This run uses the IHP SG13G2 PDK with a modified .lib file. The gates' delay, capacitance and power values were changed, so the results differ from those of the original IHP SG13G2. The other PDK files (.lef, .gds, wire RC) are unchanged.

[config.mk]
export PLATFORM = ihp-sg13g2
export DESIGN_NAME = decode_stage
export DESIGN_NICKNAME = d
export VERILOG_FILES = /design/src/rtl/exec_unit_pkg.sv /design/src/rtl/instructions_pkg.sv /design/src/rtl/instr_decoder.sv /design/src/rtl/decode_stage.sv
export SDC_FILE = /design/constraint.sdc
export NUM_CORES = 1
export LEC_CHECK = 0
export BUFFER_PORTS_ARGS = -buffer_cell sg13g2_buf_1
export CAP_MARGIN = 25
export CORE_MARGIN = 22
export CORE_UTILIZATION = 55
export DETAILED_ROUTE_END_ITERATION = 12
export LIB_FILES = /design/modified/sg13g2_stdcell_typ_1p20V_25C.lib
export PLACE_DENSITY = 0.86
export REMOVE_ABC_BUFFERS = 1
export SLEW_MARGIN = 30
export SYNTH_ARGS = -nofsm -noshare
export SYNTH_HDL_FRONTEND = slang
export SYNTH_HIERARCHICAL = 1
export SYNTH_SLANG_ARGS = --single-unit
[constraint.sdc]
create_clock -name clk -period 6.6 [get_ports clk]
set_input_delay 0 -clock clk [delete_from_list [all_inputs] [get_ports clk]]
set_output_delay 0 -clock clk [all_outputs]
set_load 0.05 [all_outputs]
[src/rtl/exec_unit_pkg.sv]
// Execute-unit operand/op encodings and the decoded bundle carried from decode to execute.
package exec_unit_pkg;

  typedef logic [31:0] arch_reg;

  typedef enum logic { OP1_REG = 1'b0, OP1_PC  = 1'b1 } op1_sel_e;
  typedef enum logic { OP2_REG = 1'b0, OP2_IMM = 1'b1 } op2_sel_e;

  localparam logic [3:0] EXEC_ADD = 4'b0000;

  typedef struct packed {
    op1_sel_e   op1_sel;
    op2_sel_e   op2_sel;
    logic [3:0] exec_op;
  } exec_unit_params;

  typedef struct packed {
    arch_reg         pc;
    logic [4:0]      rs1;
    logic [4:0]      rs2;
    logic [4:0]      rd;
    arch_reg         imm;
    exec_unit_params params;
    logic            illegal;
  } decoded_instr_t;

endpackage

[src/rtl/instructions_pkg.sv]
// RV32 instruction encoding constants used by the decode front end.
package instructions_pkg;

  localparam logic [6:0] OPC_OP     = 7'b0110011;
  localparam logic [6:0] OPC_OP_IMM = 7'b0010011;
  localparam logic [6:0] OPC_LUI    = 7'b0110111;
  localparam logic [6:0] OPC_AUIPC  = 7'b0010111;

  localparam logic [6:0] F7_ZERO = 7'b0000000;
  localparam logic [6:0] F7_ALT  = 7'b0100000;

  localparam logic [2:0] F3_SLL = 3'b001;
  localparam logic [2:0] F3_SR  = 3'b101;
  localparam logic [2:0] F3_ADD = 3'b000;

endpackage

[src/rtl/instr_decoder.sv]
// Combinational decode of the RV32 integer ALU subset (OP, OP-IMM, LUI, AUIPC).
module instr_decoder
  import exec_unit_pkg::*;
  import instructions_pkg::*;
(
  input  logic [31:0]    instr_i,
  input  arch_reg        pc_i,
  output decoded_instr_t dec_o
);

  logic [6:0] opcode;
  logic [2:0] f3;
  logic [6:0] f7;

  assign opcode = instr_i[6:0];
  assign f3     = instr_i[14:12];
  assign f7     = instr_i[31:25];

  always_comb begin
    dec_o         = '0;
    dec_o.pc      = pc_i;
    dec_o.rs1     = instr_i[19:15];
    dec_o.rs2     = instr_i[24:20];
    dec_o.rd      = instr_i[11:7];
    dec_o.params  = '{op1_sel: OP1_REG, op2_sel: OP2_REG, exec_op: EXEC_ADD};
    dec_o.imm     = '0;
    dec_o.illegal = 1'b0;
    case (opcode)
      OPC_OP: begin
        dec_o.params.exec_op = {instr_i[30], f3};
        dec_o.illegal = !((f7 == F7_ZERO) ||
                          ((f7 == F7_ALT) && ((f3 == F3_ADD) || (f3 == F3_SR))));
      end
      OPC_OP_IMM: begin
        dec_o.params.op2_sel = OP2_IMM;
        dec_o.params.exec_op = {1'b0, f3};
        dec_o.imm            = {{20{instr_i[31]}}, instr_i[31:20]};
        if (f3 == F3_SLL) begin
          dec_o.imm     = {27'b0, instr_i[24:20]};
          dec_o.illegal = (f7 != F7_ZERO);
        end else if (f3 == F3_SR) begin
          dec_o.params.exec_op = {instr_i[30], F3_SR};
          dec_o.imm            = {27'b0, instr_i[24:20]};
          dec_o.illegal        = (f7 != F7_ZERO) && (f7 != F7_ALT);
        end
      end
      OPC_LUI: begin
        dec_o.rs1            = '0;
        dec_o.params.op2_sel = OP2_IMM;
        dec_o.imm            = {instr_i[31:12], 12'b0};
      end
      OPC_AUIPC: begin
        dec_o.params.op1_sel = OP1_PC;
        dec_o.params.op2_sel = OP2_IMM;
        dec_o.imm            = {instr_i[31:12], 12'b0};
      end
      default: dec_o.illegal = 1'b1;
    endcase
    // Any illegal word presents the neutral REG/REG/ADD bundle with a zero immediate.
    if (dec_o.illegal) begin
      dec_o.params = '{op1_sel: OP1_REG, op2_sel: OP2_REG, exec_op: EXEC_ADD};
      dec_o.imm    = '0;
    end
  end

endmodule

[src/rtl/decode_stage.sv]
// Decode pipeline stage: decoder on the input path, registered output with a one-entry skid buffer.
// Optional DECODE_STALL_CNT_EN adds a 32-bit count of output stall cycles on port stall_cnt.
module decode_stage
  import exec_unit_pkg::*;
(
  input  logic            clk,
  input  logic            rst,
  input  logic            flush,
  input  logic            in_valid,
  output logic            in_ready,
  input  logic [31:0]     in_instr,
  input  logic [31:0]     in_pc,
  output logic            out_valid,
  input  logic            out_ready,
  output logic [31:0]     out_pc,
  output logic [4:0]      out_rs1,
  output logic [4:0]      out_rs2,
  output logic [4:0]      out_rd,
  output logic [31:0]     out_imm,
  output exec_unit_params out_params,
  output logic            out_illegal
`ifdef DECODE_STALL_CNT_EN
  , output logic [31:0]   stall_cnt
`endif
);

  typedef enum logic [1:0] { S_EMPTY, S_FULL, S_SKID } buf_state_e;

  buf_state_e     state_q;
  decoded_instr_t main_q, skid_q, dec;
  logic           in_ready_q, out_valid_q;
  logic           in_fire, out_fire;

  instr_decoder u_dec (
    .instr_i (in_instr),
    .pc_i    (in_pc),
    .dec_o   (dec)
  );

  assign in_fire  = in_valid && in_ready_q;
  assign out_fire = out_valid_q && out_ready;

  always_ff @(posedge clk or posedge rst) begin
    if (rst) begin
      state_q     <= S_EMPTY;
      main_q      <= '0;
      skid_q      <= '0;
      in_ready_q  <= 1'b1;
      out_valid_q <= 1'b0;
    end else if (flush) begin
      state_q     <= S_EMPTY;
      in_ready_q  <= 1'b1;
      out_valid_q <= 1'b0;
    end else begin
      case (state_q)
        S_EMPTY: if (in_fire) begin
          main_q      <= dec;
          state_q     <= S_FULL;
          out_valid_q <= 1'b1;
        end
        S_FULL: begin
          if (in_fire && out_fire) begin
            main_q <= dec;
          end else if (in_fire) begin
            skid_q     <= dec;
            state_q    <= S_SKID;
            in_ready_q <= 1'b0;
          end else if (out_fire) begin
            state_q     <= S_EMPTY;
            out_valid_q <= 1'b0;
          end
        end
        S_SKID: if (out_fire) begin
          main_q     <= skid_q;
          state_q    <= S_FULL;
          in_ready_q <= 1'b1;
        end
        default: begin
          state_q     <= S_EMPTY;
          in_ready_q  <= 1'b1;
          out_valid_q <= 1'b0;
        end
      endcase
    end
  end

  assign in_ready    = in_ready_q;
  assign out_valid   = out_valid_q;
  assign out_pc      = main_q.pc;
  assign out_rs1     = main_q.rs1;
  assign out_rs2     = main_q.rs2;
  assign out_rd      = main_q.rd;
  assign out_imm     = main_q.imm;
  assign out_params  = main_q.params;
  assign out_illegal = main_q.illegal;

`ifdef DECODE_STALL_CNT_EN
  // Survives flush on purpose: it measures execute backpressure over the whole run.
  logic [31:0] stall_cnt_q, stall_cnt_d;
  assign stall_cnt_d = (out_valid_q && !out_ready) ? stall_cnt_q + 32'd1 : stall_cnt_q;
  always_ff @(posedge clk or posedge rst) begin
    if (rst) stall_cnt_q <= '0;
    else     stall_cnt_q <= stall_cnt_d;
  end
  assign stall_cnt = stall_cnt_q;
`endif

endmodule

[ihp-sg13g2_excerpts/config.mk]
# Some lines of ihp-sg13g2/config.mk
# The design's config.mk overrides what is set with ?=.
export DONT_USE_CELLS += \
sg13g2_lgcp_1 \
sg13g2_sighold \
sg13g2_slgcp_1 \
sg13g2_dfrbp_2
export IO_PLACER_V ?= Metal2
export IO_PLACER_H ?= Metal3
export CORE_MARGIN ?= 17.5
export PLACE_DENSITY ?= 0.65
export MIN_ROUTING_LAYER    ?= Metal2
export MAX_ROUTING_LAYER    ?= Metal5
[ihp-sg13g2_excerpts/tech.lef]
# Some lines of ihp-sg13g2/lef/sg13g2_tech.lef
LAYER Metal2
  TYPE ROUTING ;
  DIRECTION VERTICAL ;
  PITCH 0.48 ;
  WIDTH 0.20 ;
END Metal2
LAYER Metal3
  TYPE ROUTING ;
  DIRECTION HORIZONTAL ;
  PITCH 0.42 ;
  WIDTH 0.20 ;
END Metal3
LAYER Metal4
  TYPE ROUTING ;
  DIRECTION VERTICAL ;
  PITCH 0.48 ;
  WIDTH 0.20 ;
END Metal4
LAYER Metal5
  TYPE ROUTING ;
  DIRECTION HORIZONTAL ;
  PITCH 0.42 ;
  WIDTH 0.20 ;
END Metal5
# Some lines of ihp-sg13g2/lef/sg13g2_stdcell.lef
SITE CoreSite
  CLASS CORE ;
  SIZE 0.48 BY 3.78 ;
END CoreSite
[ihp-sg13g2_excerpts/setRC.tcl]
# Some lines of ihp-sg13g2/setRC.tcl
# Resistance in kohm and capacitance in pF, per um of wire. Final timing uses extracted values instead.
set_layer_rc -layer Metal2 -resistance 2.53519E-03 -capacitance 1.69121E-04
set_layer_rc -layer Metal3 -resistance 1.54329E-03 -capacitance 1.82832E-04
set_layer_rc -layer Metal4 -resistance 6.31424E-04 -capacitance 1.66454E-04
set_layer_rc -layer Metal5 -resistance 6.84051E-04 -capacitance 8.57431E-05
set_wire_rc -signal -resistance 2.07259E-03 -capacitance 1.73072E-04
set_wire_rc -clock -resistance 2.48603E-03 -capacitance 1.44812E-04
[ihp-sg13g2_excerpts/modified/cells.lib]
/* modified .lib: these are not the original PDK's values */
/* An excerpt, not the whole library; the values are the modified ones that the flow read. Cells:
   for some kinds of gate, the type with the most total area after synthesis (run 1). It also covers
   part of the worst setup path after layout (run 1). Delay tables are given for some arcs of that
   path, cut to the rows and columns near its slews and loads. Where several tables fit an arc's
   edges, the slowest sets its delay; tables that set no delay on this path are left out. The other
   tables are samples, cut to their first index points. Everything else is left out. */
/* /design/modified/sg13g2_stdcell_typ_1p20V_25C.lib (modified) */
library (sg13g2_stdcell_typ_1p20V_25C) {
  delay_model : table_lookup;
  capacitive_load_unit (1,pf);
  leakage_power_unit : "1pW";
  time_unit : "1ns";
  voltage_unit : "1V";
  nom_voltage : 1.2;
  power_lut_template (POWER_7x7ds1) {
    variable_1 : input_transition_time;
    variable_2 : total_output_net_capacitance;
  }
  lu_table_template (TIMING_DELAY_7x7ds1) {
    variable_1 : input_net_transition;
    variable_2 : total_output_net_capacitance;
  }
  power_lut_template (passive_POWER_7x1ds1) {
    variable_1 : input_transition_time;
  }
  cell (sg13g2_a21oi_1) {
    area : 9.072;
    cell_leakage_power : 145.386;
    pin (Y) {
      direction : "output";
      function : "!((A1*A2)+B1)";
      max_capacitance : 0.3;
      timing () {
        related_pin : "A1";
        timing_sense : negative_unate;
        timing_type : combinational;
        cell_rise (TIMING_DELAY_7x7ds1) {
          index_1 ("0.0186, 0.0966");
          index_2 ("0.001, 0.0234");
          values ( \
            "0.0473793, 0.18049", \
            "0.0733743, 0.213274" \
          );
        }
      }
    }
    pin (A1) {
      direction : "input";
      capacitance : 0.00271253;
    }
    pin (A2) {
      direction : "input";
      capacitance : 0.00274454;
    }
    pin (B1) {
      direction : "input";
      capacitance : 0.00259046;
    }
  }
  cell (sg13g2_and2_1) {
    area : 9.072;
    cell_leakage_power : 227.056;
    pin (X) {
      direction : "output";
      function : "(A*B)";
      max_capacitance : 0.3;
      timing () {
        related_pin : "A";
        timing_sense : positive_unate;
        timing_type : combinational;
        cell_rise (TIMING_DELAY_7x7ds1) {
          index_1 ("0.0186, 0.0966, 0.174");
          index_2 ("0.001, 0.0234");
          values ( \
            "0.0769051, 0.156695", \
            "0.114245, 0.195164", \
            "0.138749, 0.220626" \
          );
        }
      }
    }
    pin (A) {
      direction : "input";
      capacitance : 0.00213575;
    }
    pin (B) {
      direction : "input";
      capacitance : 0.00213034;
    }
  }
  cell (sg13g2_buf_1) {
    area : 7.2576;
    cell_leakage_power : 172.095;
    pin (X) {
      direction : "output";
      function : "A";
      max_capacitance : 0.3;
      timing () {
        related_pin : "A";
        timing_sense : positive_unate;
        timing_type : combinational;
        cell_fall (TIMING_DELAY_7x7ds1) {
          index_1 ("0.0966, 0.174, 0.3294, 0.6408, 1.263");
          index_2 ("0.0234, 0.039, 0.0648");
          values ( \
            "0.130765, 0.162918, 0.215763", \
            "0.150387, 0.18264, 0.235626", \
            "0.179022, 0.211188, 0.264232", \
            "0.21829, 0.250488, 0.303407", \
            "0.269474, 0.302843, 0.356109" \
          );
        }
      }
      internal_power () {
        related_pin : "A";
        rise_power (POWER_7x7ds1) {
          index_1 ("0.0186, 0.0966");
          index_2 ("0.001, 0.0234");
          values ( \
            "0.00702874, 0.00753304", \
            "0.00669495, 0.00710831" \
          );
        }
      }
    }
    pin (A) {
      direction : "input";
      capacitance : 0.00221812;
    }
  }
  cell (sg13g2_dfrbpq_1) {
    area : 48.9888;
    cell_leakage_power : 1317.13;
    pin (Q) {
      direction : "output";
      function : "IQ";
      max_capacitance : 0.3;
      timing () {
        related_pin : "CLK";
        timing_sense : non_unate;
        timing_type : rising_edge;
        cell_fall (TIMING_DELAY_7x7ds1) {
          index_1 ("0.0186, 0.0966");
          index_2 ("0.001, 0.0234, 0.039");
          values ( \
            "0.137314, 0.186115, 0.216921", \
            "0.170786, 0.219699, 0.250627" \
          );
        }
      }
    }
    pin (CLK) {
      direction : "input";
      capacitance : 0.0026035;
      internal_power () {
        rise_power (passive_POWER_7x1ds1) {
          index_1 ("0.0186, 0.0966");
          values ( \
            "0.0135876, 0.0131124" \
          );
        }
      }
    }
    pin (D) {
      direction : "input";
      capacitance : 0.00133444;
    }
    pin (RESET_B) {
      direction : "input";
      capacitance : 0.00478146;
    }
    ff (IQ,IQN) {
      clear : "RESET_B'";
      clocked_on : "CLK";
      next_state : "D";
    }
  }
  cell (sg13g2_inv_1) {
    area : 5.4432;
    cell_leakage_power : 97.655;
    pin (Y) {
      direction : "output";
      function : "!(A)";
      max_capacitance : 0.3;
      timing () {
        related_pin : "A";
        timing_sense : negative_unate;
        timing_type : combinational;
        cell_rise (TIMING_DELAY_7x7ds1) {
          index_1 ("0.0186, 0.0966, 0.174");
          index_2 ("0.001, 0.0234, 0.039");
          values ( \
            "0.0162461, 0.0670686, 0.101228", \
            "0.0314684, 0.100629, 0.13615", \
            "0.0390728, 0.127214, 0.166877" \
          );
        }
      }
    }
    pin (A) {
      direction : "input";
      capacitance : 0.00240866;
    }
  }
  cell (sg13g2_mux2_1) {
    area : 18.144;
    cell_leakage_power : 655.262;
    pin (X) {
      direction : "output";
      function : "(!S*A0)+(S*A1)";
      max_capacitance : 0.3;
      timing () {
        related_pin : "S";
        timing_sense : negative_unate;
        timing_type : combinational;
        when : "(A0 * !A1)";
        cell_rise (TIMING_DELAY_7x7ds1) {
          index_1 ("0.0186, 0.0966, 0.174");
          index_2 ("0.001, 0.0234");
          values ( \
            "0.0970721, 0.155235", \
            "0.125045, 0.183296", \
            "0.142441, 0.20067" \
          );
        }
      }
      internal_power () {
        related_pin : "S";
        rise_power (POWER_7x7ds1) {
          index_1 ("0.0186, 0.0966, 0.174");
          index_2 ("0.001, 0.0234");
          values ( \
            "0.0138875, 0.0144698", \
            "0.0137477, 0.0143005", \
            "0.0137, 0.0141444" \
          );
        }
      }
    }
    pin (A0) {
      direction : "input";
      capacitance : 0.00241908;
    }
    pin (A1) {
      direction : "input";
      capacitance : 0.00250961;
    }
    pin (S) {
      direction : "input";
      capacitance : 0.00439377;
    }
  }
  cell (sg13g2_nand2_1) {
    area : 7.2576;
    cell_leakage_power : 146.242;
    pin (Y) {
      direction : "output";
      function : "!(A*B)";
      max_capacitance : 0.3;
    }
    pin (A) {
      direction : "input";
      capacitance : 0.0023376;
    }
    pin (B) {
      direction : "input";
      capacitance : 0.00241228;
    }
  }
  cell (sg13g2_nand4_1) {
    area : 10.8864;
    pin (Y) {
      direction : "output";
      function : "!(A*B*C*D)";
      max_capacitance : 0.3;
      timing () {
        related_pin : "C";
        timing_sense : negative_unate;
        timing_type : combinational;
        cell_fall (TIMING_DELAY_7x7ds1) {
          index_1 ("0.0186, 0.0966, 0.174");
          index_2 ("0.0234, 0.039, 0.0648");
          values ( \
            "0.195407, 0.288512, 0.442242", \
            "0.218198, 0.31162, 0.46579", \
            "0.238009, 0.331959, 0.486184" \
          );
        }
      }
    }
    pin (A) {
      direction : "input";
      capacitance : 0.00232553;
    }
    pin (B) {
      direction : "input";
      capacitance : 0.00243838;
    }
    pin (C) {
      direction : "input";
      capacitance : 0.00245355;
    }
    pin (D) {
      direction : "input";
      capacitance : 0.00242947;
    }
  }
  cell (sg13g2_nor2_1) {
    area : 7.2576;
    pin (Y) {
      direction : "output";
      function : "!(A+B)";
      max_capacitance : 0.3;
      timing () {
        related_pin : "B";
        timing_sense : negative_unate;
        timing_type : combinational;
        cell_rise (TIMING_DELAY_7x7ds1) {
          index_1 ("0.0186, 0.0966");
          index_2 ("0.001, 0.0234, 0.039");
          values ( \
            "0.0233928, 0.110803, 0.170265", \
            "0.0384901, 0.134104, 0.193631" \
          );
        }
      }
    }
    pin (A) {
      direction : "input";
      capacitance : 0.00270621;
    }
    pin (B) {
      direction : "input";
      capacitance : 0.00259796;
    }
  }
  cell (sg13g2_nor3_2) {
    area : 16.3296;
    cell_leakage_power : 237.709;
    pin (Y) {
      direction : "output";
      function : "!(A+B+C)";
      max_capacitance : 0.6;
    }
    pin (A) {
      direction : "input";
      capacitance : 0.00512612;
    }
    pin (B) {
      direction : "input";
      capacitance : 0.0051191;
    }
    pin (C) {
      direction : "input";
      capacitance : 0.00495895;
    }
  }
  cell (sg13g2_o21ai_1) {
    area : 9.072;
    cell_leakage_power : 310.268;
    pin (Y) {
      direction : "output";
      function : "!((A1+A2)*B1)";
      max_capacitance : 0.3;
      timing () {
        related_pin : "A1";
        timing_sense : negative_unate;
        timing_type : combinational;
        cell_rise (TIMING_DELAY_7x7ds1) {
          index_1 ("0.0186, 0.0966, 0.174");
          index_2 ("0.001, 0.0234, 0.039");
          values ( \
            "0.0441154, 0.147594, 0.218449", \
            "0.0629299, 0.168981, 0.240024", \
            "0.0751634, 0.187285, 0.258587" \
          );
        }
      }
    }
    pin (A1) {
      direction : "input";
      capacitance : 0.00354013;
    }
    pin (A2) {
      direction : "input";
      capacitance : 0.00350763;
    }
    pin (B1) {
      direction : "input";
      capacitance : 0.00337011;
    }
  }
  cell (sg13g2_or4_1) {
    area : 14.5152;
    cell_leakage_power : 330.13;
    pin (X) {
      direction : "output";
      function : "(A+B+C+D)";
      max_capacitance : 0.3;
      timing () {
        related_pin : "A";
        timing_sense : positive_unate;
        timing_type : combinational;
        cell_rise (TIMING_DELAY_7x7ds1) {
          index_1 ("0.0186, 0.0966, 0.174");
          index_2 ("0.001, 0.0234");
          values ( \
            "0.0628215, 0.127588", \
            "0.102886, 0.16751", \
            "0.130571, 0.196343" \
          );
        }
      }
    }
    pin (A) {
      direction : "input";
      capacitance : 0.0024067;
    }
    pin (B) {
      direction : "input";
      capacitance : 0.00232235;
    }
    pin (C) {
      direction : "input";
      capacitance : 0.00229188;
    }
    pin (D) {
      direction : "input";
      capacitance : 0.00221553;
    }
  }
}
The following results are with the modified .lib, not the original.
### After elaboration in Yosys (flattened, before gate mapping)

Cells that the tools add are included.

* bits in registers: 176
* input bits: 69
* output and inout bits: 88
* logic and storage cells: 99

* equal/unequal tests: 22
* mux-type cells: 34
* bitwise gates (word level): 2
* reduce and logical (&&, ||, !) cells: 20

Operators by type and width (number)
* 2-to-1 mux 86 bit: 3
* case mux 86 bit (3 select lines): 1
* 2-to-1 mux 32 bit: 2
* case mux 32 bit (2 select lines): 1
* 2-to-1 mux 38 bit: 1
* equality test 7 x 6 -> 1 bit (second input constant): 3
* inequality test 3 bit (second input constant): 6
* equality test 7 x 5 -> 1 bit (second input constant): 2
* 2-to-1 mux 1 bit: 12
* 2-to-1 mux 2 bit: 6
* AND reduction 4 bit: 3
* 2-to-1 mux 5 bit: 2
* inequality test 2 bit (second input constant): 5
* AND reduction 5 bit: 2
* case mux 1 bit (3 select lines): 3
* case mux 4 bit (2 select lines): 1
* zero test 7 bit: 1
* inequality test 7 x 6 -> 1 bit (second input constant): 1
* nonzero test 7 bit: 1
* case mux 2 bit (3 select lines): 1
* logical AND 1 bit: 5
* 2-to-1 mux 4 bit: 1
* inequality test 4 bit (second input constant): 1
* equality test 3 x 1 -> 1 bit (second input constant): 1
* other kinds (11): 13

### Depth between registers and ports, before layout

Gate-level depths: netlist (run 1).

* depth in word-level cells: 9
* mapped depth: 9
* mapped depth without buffers: 6

### Hierarchy

The synthesis (run 1) kept the hierarchy.

Modules (own cells, without submodules)
* decode_stage: times used 1, cells an instance 496, area each 14139.5 um2, seq. area each 8622.0 um2
* instr_decoder: times used 1, cells an instance 149, area each 1257.3 um2, seq. area each 0.0 um2

### Worst setup path before layout (run 1)

Ideal clock, no wire load.

* kind: flip-flop to flip-flop
* from: register out_valid_q (netlist: out_valid)
* to: register main_q, in the netlist out_illegal
* data arrival time: 1009 ps
* path slack: 5483 ps
* cell stages (with the launch flop): 8
* clock period less this slack: 1117 ps
* cell sequence: dfrbpq_1 and2_1 a22oi_1 a21oi_2 buf_4 buf_16 buf_16 mux2_1

* word-level cells in the longest chain between the ends: 4
* elaborated cells between the ends (all ways): 5
* classes of those cells: eq/ne: 2; reduce/logical: 3

RTL lines
* start, declared: RTL line decode_stage.sv:31 `logic in_ready_q, out_valid_q;`
* start signal, assigned: RTL line decode_stage.sv:49 `out_valid_q <= 1'b0;`
* start signal, assigned: RTL line decode_stage.sv:53 `out_valid_q <= 1'b0;`
* start signal, assigned: RTL line decode_stage.sv:59 `out_valid_q <= 1'b1;`
* logical AND 1 bit *: RTL line decode_stage.sv:41 `assign out_fire = out_valid_q && out_ready;`
* logical AND 1 bit: RTL line decode_stage.sv:62 `if (in_fire && out_fire) begin`
* inequality test 2 bit (no line)
* AND reduction 5 bit (no line) *
* end signal, assigned: RTL line decode_stage.sv:74 `main_q <= skid_q;`
* end, declared: RTL line decode_stage.sv:30 `decoded_instr_t main_q, skid_q, dec;`

Mark *: on every way between the ends. The rest lies on a longest branch, timed or not.
A chain may end at the register's enable or synchronous reset.

### Worst setup path in the final report (run 1)

* from: register in_ready_q (netlist: in_ready)
* to: register skid_q[69] in the netlist's numbering

* word-level cells in the longest chain between the ends: 4

RTL lines
* start, declared: RTL line decode_stage.sv:31
* start signal, assigned: RTL line decode_stage.sv:48 `in_ready_q <= 1'b1;`
* start signal, assigned: RTL line decode_stage.sv:52 `in_ready_q <= 1'b1;`
* start signal, assigned: RTL line decode_stage.sv:67 `in_ready_q <= 1'b0;`
* logical AND 1 bit *: RTL line decode_stage.sv:40 `assign in_fire = in_valid && in_ready_q;`
* logical AND 1 bit: RTL line decode_stage.sv:62
* inverter 1 bit (no line)
* AND reduction 4 bit (no line) *
* end signal, assigned: RTL line decode_stage.sv:47 `skid_q <= '0;`
* end signal, assigned: RTL line decode_stage.sv:65 `skid_q <= dec;`
* end, declared: RTL line decode_stage.sv:30

Marks and branches as above.

### Cells and area after synthesis (run 1), for the excerpt's cell types

Cells by type
* dfrbpq_1: number 176, total area 8622.0 um2
* mux2_1: number 258, total area 4681.2 um2
* buf_1: number 57, total area 413.7 um2
* a21oi_1: number 24, total area 217.7 um2
* nand2_1: number 24, total area 174.2 um2
* and2_1: number 15, total area 136.1 um2
* nor3_2: number 7, total area 114.3 um2
* inv_1: number 16, total area 87.1 um2
* nor2_1: number 9, total area 65.3 um2
* o21ai_1: number 5, total area 45.4 um2
* nand4_1: number 3, total area 32.7 um2
* or4_1: number 1, total area 14.5 um2
* types not in the excerpt (16): number 50, total area 792.8 um2
* all cells: number 645, total area 15396.9 um2

### Worst setup path after layout (run 1), arc by arc

Loads are pin plus wire capacitance. Wire resistance can move a delay away from a plain table lookup.

* kind: flip-flop to flip-flop
* launch clock arrival: 0.3291 ns

Arcs
* dfrbpq_1: timing arc CLK->Q, transitions rise->fall, wire delay to the input 0.0000 ns, input transition 0.0228 ns, output load 0.0152 pF, cell delay 0.1699 ns, output arrival 0.4990 ns
* nand2b_1: timing arc A_N->Y, transitions fall->fall, wire delay to the input 0.0001 ns, input transition 0.0486 ns, output load 0.0130 pF, cell delay 0.0963 ns, output arrival 0.5953 ns
* nor2_1: timing arc B->Y, transitions fall->rise, wire delay to the input 0.0001 ns, input transition 0.0670 ns, output load 0.0111 pF, cell delay 0.0745 ns, output arrival 0.6699 ns
* nand4_1: timing arc C->Y, transitions rise->fall, wire delay to the input 0.0001 ns, input transition 0.0738 ns, output load 0.0461 pF, cell delay 0.3467 ns, output arrival 1.0166 ns
* buf_1: timing arc A->X, transitions fall->fall, wire delay to the input 0.0006 ns, input transition 0.3936 ns, output load 0.0396 pF, cell delay 0.2203 ns, output arrival 1.2375 ns
* buf_1: timing arc A->X, transitions fall->fall, wire delay to the input 0.0004 ns, input transition 0.1198 ns, output load 0.0461 pF, cell delay 0.1827 ns, output arrival 1.4206 ns
* buf_1: timing arc A->X, transitions fall->fall, wire delay to the input 0.0010 ns, input transition 0.1358 ns, output load 0.0472 pF, cell delay 0.1891 ns, output arrival 1.6106 ns
* buf_1: timing arc A->X, transitions fall->fall, wire delay to the input 0.0011 ns, input transition 0.1390 ns, output load 0.0456 pF, cell delay 0.1870 ns, output arrival 1.7987 ns
* buf_1: timing arc A->X, transitions fall->fall, wire delay to the input 0.0006 ns, input transition 0.1346 ns, output load 0.0461 pF, cell delay 0.1866 ns, output arrival 1.9859 ns
* mux2_1: timing arc S->X, transitions fall->rise, wire delay to the input 0.0008 ns, input transition 0.1358 ns, output load 0.0068 pF, cell delay 0.1488 ns, output arrival 2.1355 ns

* data arrival time: 2.1356 ns
* data required time: 6.8246 ns
* path slack: 4.6890 ns

The following results are with the modified .lib, not the original.
==> results of run 1 <==
==> registers in the layout, indices dropped and copies added, names as in the netlist <==
name         count
out_pc          32
out_params       6
out_illegal      1
out_valid        1
out_rs2          5
skid_q          86
out_imm         32
in_ready         1
out_rs1          5
state_q          2
out_rd           5
==> cell usage in the layout (no fill, tap or decap), drive strengths merged <==
master       netlist  routed
a221oi             1       1
nor2               9       9
or3                1       1
a21oi             25      25
nor3              12      12
and2              15      15
nand2b             3       3
nand3              5       5
nor2b              2       2
buf               82     294
or4                1       1
nand4              3       3
nand2             24      24
nor4               1       1
and3               2       2
inv               16      16
dlygate4sd3        0      66
nand3b             1       1
a22oi              3       3
mux2             258     258
dfrbpq           176     176
o21ai              5       5
==> power by group <==
| part | total [mW] | internal [mW] | switching, mW |
|---|---|---|---|
| combinational | 0.773 | 0.392 | 0.381 |
| sequential | 2.35 | 2.25 | 0.0927 |
| clock | 1.27 | 0.939 | 0.329 |
| total | 4.39 | 3.58 | 0.803 |
==> layer usage <==
layer   up-vias  part of all wire
Metal5        -                 0
Metal4        0             0.019
Metal3      111              0.45
Metal2     2658              0.53
Metal1     2917                 -
==> final timing paths <==
path | start | to | slack, ns
worst max-delay path | in_ready | skid_q[69] | 4.69
worst min-delay path | in_instr[2] | skid_q[23] | 0.04
worst max register to register | in_ready | skid_q[69] | 4.69
worst min register to register | out_pc[2] | out_pc[2] | 0.27
max in group asynchronous | rst | skid_q[31] | 4.98
min in group asynchronous | rst | out_pc[24] | 0.26
==> cells by family after synthesis <==
| family | Yosys count |
|---|---|
| compound gates | 34 |
| buf+inv | 98 |
| flops | 176 |
| mux | 258 |
| simple gates | 79 |
==> per-stage QoR <==
stage | setup slack [ns] | utilization | power [mW] | hold slack (ns)
2_1_floorplan | 3.50 | - | 2.97 | 0.0438
3_3_place_gp | 4.85 | 0.580 | 3.08 | 0.161
3_5_place_dp | 4.71 | 0.580 | 3.10 | 0.177
4_1_cts | 4.70 | 0.678 | 4.41 | 0.0234
5_1_grt | 4.54 | 0.678 | 4.51 | 0.0466
6_report | 4.69 | 0.678 | 4.39 | 0.0351
==> critical path, cell delays in order (launching register included) <==
cell	delay, ns
dfrbpq_1	0.17
nand2b_1	0.10
nor2_1	0.07
nand4_1	0.35
buf_1	0.22
buf_1	0.18
buf_1	0.19
buf_1	0.19
buf_1	0.19
mux2_1	0.15
==> what timing repair did <==
item / in CTS / in global routing
hold buffers: 66 / 0
gates resized for setup: 0 / 0
endpoints found under the hold margin: 132 / 0
==> layout make-up <==
type | instances | area [µm²] | share of cell area
timing repair buffer | 295 | 2740 | 0.145
sequential | 176 | 8620 | 0.458
clock buffer | 65 | 1650 | 0.0875
multi-input combinational | 371 | 5740 | 0.305
inverter | 16 | 87.1 | 0.00462
==> synthesized netlist by cell type <==
cell	number
nor2b_2	1
a21oi_1	24
nand2_1	24
buf_2	6
a21oi_2	1
nor4_1	1
or4_1	1
or3_1	1
mux2_1	258
nor2b_1	1
nand3b_1	1
o21ai_1	5
and3_1	2
nor2_1	9
nand3_1	5
nor3_1	5
nand4_1	3
buf_4	9
a22oi_1	3
dfrbpq_1	176
buf_8	5
and2_1	15
a221oi_1	1
inv_1	16
buf_16	5
nand2b_1	3
nor3_2	7
buf_1	57
==> impl_metrics.json, run 1 <==
{
  "path_max_fanout": 8,
  "slew_headroom": 0.843,
  "die_h_um": 211,
  "synth_mux_area_frac": 0.304,
  "leakage_nw": 1170,
  "grt_pass1_wl_um": 44500,
  "powerDensity_nw_per_um2": 233,
  "ir_drop_mv": 4.94,
  "nets": 978,
  "placed_cell_area_um2": 16100,
  "avgSynthCellArea_um2": 23.9,
  "synthTopCellsByArea": "dfrbpq_1, mux2_1, buf_1",
  "antenna_cells": 0,
  "wl_um": 28800,
  "drc": 0,
  "crit_arrival_ns": 2.14,
  "synth_comb_area_leader": "multiplexers",
  "vias_per_cell": 6.16,
  "grt.metal2_usage": 0.215,
  "h-tree-depth": 5,
  "grtUsagemetal3": 0.139,
  "globalplace.congestion": 0.553,
  "timing.setup.tns_ns": 0,
  "ant_nets": 0,
  "netlist_instances": 645,
  "finalSetupViolCount": 0,
  "critical_path_class": "flip-flop to flip-flop",
  "io_pins": 157,
  "start_kind": "flip-flop",
  "start_util": 0.554,
  "layout_worst_path_cycle_share": 0.290,
  "fp-row-count": 44,
  "area_growth_pct": 22.4,
  "tap_cells": 0,
  "skew_ns": 0.00666,
  "report.final.hold_viol_count": 0,
  "clk_pin_slew_worst_paths_ns": 0.03,
  "ys_seq_area_frac": 0.560,
  "wl_metal3_um": 12900,
  "ys_seq_elements": 176,
  "reg2reg_depth": 9,
  "dp_hpwl_um": 21800,
  "post-synth-top-area-cell": "dfrbpq_1",
  "die_w_um": 211,
  "rsz0062_at_grt": "false",
  "dp.cells": 792,
  "wirelength_metal2_um": 15300,
  "fin_crit_ns": 1.91,
  "drt_pass1_iterations": 4,
  "cts_tree": "done",
  "grt_max_degree": 17,
  "grt_usage": 0.0869,
  "clk_latency_ns": 0.33,
  "finalNonFillerCells": 923,
  "drt_iter0_drc": 255,
  "n_fill_cell": 1173,
  "finalInstanceArea_um2": 18800,
  "ys_types": 28,
  "worstMarginPinSlew_ns": 0.394,
  "coreArea_um2": 27800,
  "clock_sinks": 176,
  "die_area_um2": 44700,
  "drv_fanout": 1,
  "io_buffers": 156,
  "numCtsBuffers": 49,
  "vias": 5686,
  "violations": "max-fanout violations",
  "synth_simple_gate_area_frac": 0.0480,
  "ys_warn_count": 4,
  "grt_busiest_layer": "Metal2",
  "postCtsSetupBuffers": 0,
  "synth_xor_area_frac": 0,
  "crit_path_end_kind": "flip-flop",
  "antenna_found_initial": 0,
  "min_delay_path_depth": 4,
  "maxCapViolations": 0,
  "synth_compound_area_frac": 0.0211,
  "netlist.area_leader.share": 0.560,
  "syn_area_um2": 15400,
  "grt_use_metal4": 0.00130,
  "drv_slew": 0,
  "cp.required_ns": 6.82,
  "min_path_type": "input pin to flip-flop",
  "wl_metal4_um": 543,
  "status": "finished, violations left",
  "final_layout_size_suffix_gt1_frac": 0.0802,
  "fmax_mhz": 523,
  "routedWlPerCell_um": 31.2,
  "overflow": 0,
  "clockBufferDepth": 3,
  "grt_pass1_vias": 6223,
  "root_buffer": "buf_8"
}
Note: power is estimated with default switching activity, not from simulation.
==> run 2: changes to the inputs <==
Clock period 6.6 ns to 1.8 ns, I/O delays scaled along.
The following results are with the modified .lib, not the original.
==> impl_metrics.json, run 2 (synthesis gave the netlist of run 1 again) <==
{
  "antenna_cells": 0,
  "power_frac_seq": 0.533,
  "clk_pin_slew_worst_paths_ns": 0.02,
  "final_cell_mix": "mux2_1, buf_1, dfrbpq_1",
  "tap_cells": 0,
  "nets": 986,
  "clk_latency_ns": 0.33,
  "reg2reg_depth": 7,
  "power.total_mw": 16.1,
  "pwr-share-comb": 0.177,
  "mostFrequentLayoutCell": "mux2_1",
  "drv_slew": 0,
  "final_layout_size_suffix_gt1_frac": 0.0902,
  "drt_iter0_drc": 224,
  "routedWlPerCell_um": 32.4,
  "powerDensity_nw_per_um2": 853,
  "wl_metal4_um": 623,
  "globalplace.congestion": 0.563,
  "startpoint": "state_q[1]",
  "r2r_start": "state_q[1]",
  "endpoint": "out_imm[0]",
  "fin_crit_ns": 1.44,
  "cts_tree": "done",
  "h-tree-depth": 5,
  "grt_pass1_wl_um": 46500,
  "area_growth_pct": 22.9,
  "wl_um": 30100,
  "drc": 0,
  "start_kind": "flip-flop",
  "reg2reg_to": "out_imm[0]",
  "antenna_found_initial": 0,
  "drt_pass1_iterations": 4,
  "wl_metal3_um": 13100,
  "clockBufferDepth": 3,
  "postCtsSetupBuffers": 0,
  "finalSetupViolCount": 0,
  "worstMarginPinSlew_ns": 0.404,
  "layout_worst_path_cycle_share": 0.802,
  "grt_max_degree": 17,
  "fp-row-count": 44,
  "top_register": "skid_q",
  "overflow": 0,
  "vias_per_cell": 6.29,
  "internal-power_mw": 13.2,
  "coreArea_um2": 27800,
  "drv_fanout": 1,
  "dp_hpwl_um": 22100,
  "critical_path_class": "flip-flop to flip-flop",
  "r2r_slack_ns": 0.36,
  "leakage_nw": 1170,
  "cp.required_ns": 2.03,
  "maxCapViolations": 0,
  "n_fill_cell": 1176,
  "timing.setup.tns_ns": 0,
  "path_max_fanout": 8,
  "root_buffer": "buf_8",
  "cts_resized": 0,
  "grt_pass1_vias": 6363,
  "slew_headroom": 0.839,
  "die_area_um2": 44700,
  "grt_usage": 0.0910,
  "violations": "max-fanout violations",
  "ir_drop_mv": 6.94,
  "ctsHoldBuffers": 66,
  "start_util": 0.554,
  "rsz0062_at_grt": "false",
  "crit_path_end_kind": "flip-flop",
  "crit_arrival_ns": 1.67,
  "report.final.hold_viol_count": 0,
  "wirelength_metal2_um": 16400,
  "fmax_mhz": 693,
  "skew_ns": 0.00636,
  "pwr-share-clk": 0.290,
  "swShare": 0.185,
  "io_pins": 157,
  "status": "finished, violations left",
  "ant_nets": 0,
  "numCtsBuffers": 49,
  "die_h_um": 211,
  "io_buffers": 156,
  "p_switching_mw": 2.98,
  "clock_sinks": 176,
  "largest_register_ffs": 86,
  "die_w_um": 211,
  "min_path_type": "input pin to flip-flop",
  "vias": 5852
}
## run 2: stage by stage
| step | instances | util | area (µm²) | hold WS (ns) | worst slack, ns |
|---|---|---|---|---|---|
| floorplan | 563 | - | 14500 | 0.0438 | -1.30 |
| global placement | 800 | 0.583 | 16200 | 0.164 | 0.483 |
| detailed placement | 800 | 0.583 | 16200 | 0.178 | 0.352 |
| CTS | 931 | 0.681 | 18900 | 0.0109 | 0.348 |
| global route | 931 | 0.681 | 18900 | 0.0183 | 0.246 |
| finish | 931 | 0.681 | 18900 | 0.0256 | 0.357 |
## run 2: power groups by stage
stage,combinational (mW),clock (mW),sequential (mW)
after floorplan,1.50,0,9.40
after global placement,2.69,0,8.59
after detailed placement,2.74,0,8.64
after CTS,2.87,4.71,8.60
after global routing,3.01,4.91,8.69
final,2.86,4.67,8.61
## run 2: worst min path at each step
| stage | startpoint | end | slack, ns | depth (start not counted) |
|---|---|---|---|---|
| after detailed placement | in_pc[1] | skid_q[55] | 0.18 | 2 |
| after floorplan | flush | in_ready | 0.04 | 1 |
| final | in_instr[2] | skid_q[22] | 0.03 | 4 |
| after global routing | in_instr[2] | skid_q[25] | 0.02 | 4 |
| after CTS | in_instr[2] | skid_q[22] | 0.01 | 4 |
| after global placement | flush | in_ready | 0.16 | 2 |
## run 2: routing by layer
layer / up-vias / share of wire / GRT usage
Metal5: - / 0.00030 / 0
Metal4: 3 / 0.021 / 0.000797
Metal3: 136 / 0.43 / 0.138
Metal2: 2787 / 0.54 / 0.236
Metal1: 2926 / - / -
## run 2: critical path, cell delays in order (launching register included)
cell,delay (ns)
dfrbpq_1,0.21
nor2b_2,0.17
buf_2,0.16
buf_2,0.15
buf_1,0.16
buf_1,0.22
mux2_1,0.18
mux2_1,0.10
## run 2: cell type report
class | instances | area, µm² | share of cell area
inverter | 16 | 87.1 | 0.00460
timing repair buffer | 303 | 2820 | 0.149
clock buffer | 65 | 1650 | 0.0872
sequential | 176 | 8620 | 0.456
multi-input combinational | 371 | 5740 | 0.304
==> run 3: changes to the inputs <==
Settings changed: ABC_AREA from default to 1.
Clock period 1.8 ns to 1.5 ns, I/O delays scaled along.
The following results are with the modified .lib, not the original.
==> impl_metrics.json, run 3 <==
{
  "timing.setup.tns_ns": 0,
  "dp.cells": 1299,
  "clock_sinks": 176,
  "final_cell_mix": "buf_1, inv_1, nor2_1",
  "crit_path_end_kind": "flip-flop",
  "routedWlPerCell_um": 22.4,
  "overflow": 0,
  "ant_nets": 0,
  "cp.required_ns": 1.73,
  "netlist_instances": 1114,
  "nets": 1488,
  "report.final.hold_viol_count": 0,
  "drv_slew": 0,
  "worstMarginPinSlew_ns": 0.285,
  "tap_cells": 0,
  "syn_area_um2": 16300,
  "coreArea_um2": 29200,
  "synth_most_common_cell": "inv_1",
  "placed_cell_area_um2": 17100,
  "die_w_um": 216,
  "ys_seq_area_frac": 0.529,
  "cts_tree": "done",
  "post-synth-top-area-cell": "dfrbpq_1",
  "finalNonFillerCells": 1433,
  "clk_latency_ns": 0.33,
  "clockBufferDepth": 3,
  "largest_register_ffs": 86,
  "grtUsagemetal3": 0.145,
  "maxCapViolations": 0,
  "root_buffer": "buf_8",
  "synthFlopType": "dfrbpq_1",
  "crit_arrival_ns": 1.66,
  "start_kind": "input pin",
  "avgSynthCellArea_um2": 14.6,
  "finalSetupViolCount": 0,
  "slew_headroom": 0.886,
  "die_area_um2": 46700,
  "numCtsBuffers": 49,
  "synthTopCellsByArea": "dfrbpq_1, a21oi_1, nor2_1",
  "top_register": "skid_q",
  "io_pins": 157,
  "powerDensity_nw_per_um2": 1170,
  "finalInstanceArea_um2": 19900,
  "mostFrequentLayoutCell": "buf_1",
  "grt_busiest_layer": "Metal2",
  "wl_um": 32100,
  "grt_usage": 0.0923,
  "final_layout_size_suffix_gt1_frac": 0.0663,
  "n_fill_cell": 1374,
  "ys_warn_count": 4,
  "skew_ns": 0.00452,
  "io_buffers": 156,
  "vias": 7774,
  "ir_drop_mv": 22.3,
  "layout_worst_path_cycle_share": 0.954,
  "fin_crit_ns": 1.43,
  "vias_per_cell": 5.42,
  "path_max_fanout": 7,
  "violations": "max-fanout violations",
  "die_h_um": 216,
  "rsz0062_at_grt": "false",
  "globalplace.congestion": 0.557,
  "grt_use_metal4": 0,
  "leakage_nw": 1120,
  "grt_pass1_wl_um": 51400,
  "ys_types": 22,
  "fp-row-count": 45,
  "h-tree-depth": 5,
  "status": "finished, violations left",
  "clk_pin_slew_worst_paths_ns": 0.02,
  "min_path_type": "input pin to flip-flop",
  "ys_seq_elements": 176,
  "grt_max_degree": 17,
  "netlist.area_leader.share": 0.529,
  "antenna_cells": 0,
  "critical_path_class": "input pin to flip-flop",
  "start_util": 0.558,
  "drc": 0,
  "antenna_found_initial": 0,
  "dp_hpwl_um": 23900,
  "grt.metal2_usage": 0.234,
  "grt_pass1_vias": 7996,
  "fmax_mhz": 699,
  "drt_iter0_drc": 382,
  "drt_pass1_iterations": 4,
  "area_growth_pct": 22.0,
  "yosys-top-cells-count": "inv_1, nor2_1, dfrbpq_1",
  "drv_fanout": 1
}
-- run 3: cell types whose count changed in the layout (fill, tap and decap cells not counted), sizes merged, moves of 5 or more --
| cell | delta |
|---|---|
| buf | +54 |
| nor3 | +11 |
| inv | +189 |
| and2 | -15 |
| o21ai | +108 |
| a21oi | +143 |
| nand3 | +5 |
| mux2 | -258 |
| nand2 | +81 |
| nor2 | +191 |
-- run 3: area by class of cell --
type | count | area, µm² | share of cell area
flip-flops and latches | 176 | 8620 | 0.433
repair buffers | 360 | 3300 | 0.166
clock buffers | 65 | 1650 | 0.0829
inverters | 205 | 1120 | 0.0563
multi-input cells | 627 | 5210 | 0.262
-- run 3: where the power goes --
group          total (mW)  switching (mW)  internal [mW]
Clock                5.62            1.48           4.13
Sequential           12.0           0.490           11.5
Combinational        5.59            3.66           1.93
-- run 3: cells by family after synthesis --
group                  Yosys count  synth area share
flip-flops                     176             0.529
AO/OA/AOI/OAI                  281             0.158
AND/OR/NAND/NOR                346             0.162
buffers and inverters          311             0.152
-- run 3: timing repair --
item	CTS	global route
gates resized for setup	0	3
setup buffers	0	0
hold buffers	69	0
endpoints found under the hold margin	170	0
setup endpoints to repair	0	7
-- run 3: stage by stage --
stage	power (mW)	util	worst slack (ns)	hold slack, ns
floorplan	16.1	-	-1.67	0.0876
global placement	17.3	0.585	0.320	0.145
detailed placement	17.5	0.585	0.254	0.155
CTS	23.3	0.680	0.0433	0.00685
global route	24.1	0.681	0.0116	0.0633
finish	23.2	0.681	0.0690	0.0384
-- run 3: worst max-delay path, stage by stage --
cell and delay (ns):
dlygate4sd3_1 0.32, buf_1 0.06, nand2b_1 0.03, dlygate4sd3_1 0.35, nor3_2 0.08, dlygate4sd3_1 0.36
nand2_1 0.07, nor2_2 0.07, buf_4 0.11, nor3_1 0.04, nor2_1 0.05, a21oi_1 0.05
nand2_1 0.05, o21ai_1 0.03
-- run 3: final timing paths --
check | from | to | depth (start not counted) | slack [ns]
setup / recovery | in_instr[4] | out_imm[3] | 14 | 0.07
hold / removal | in_instr[0] | skid_q[16] | 7 | 0.04
setup reg to reg | state_q[1] | out_rd[0] | 10 | 0.24
hold reg to reg | out_pc[5] | out_pc[5] | 2 | 0.24
max in group asynchronous | rst | out_imm[16] | 5 | 1.00
min in group asynchronous | rst | skid_q[71] | 3 | 0.06
-- run 3: layer usage --
layer | vias to the layer above | routed length (µm)
Metal1 | 4179 | -
Metal2 | 3463 | 17600
Metal3 | 130 | 13900
Metal4 | 2 | 620
Metal5 | - | 2
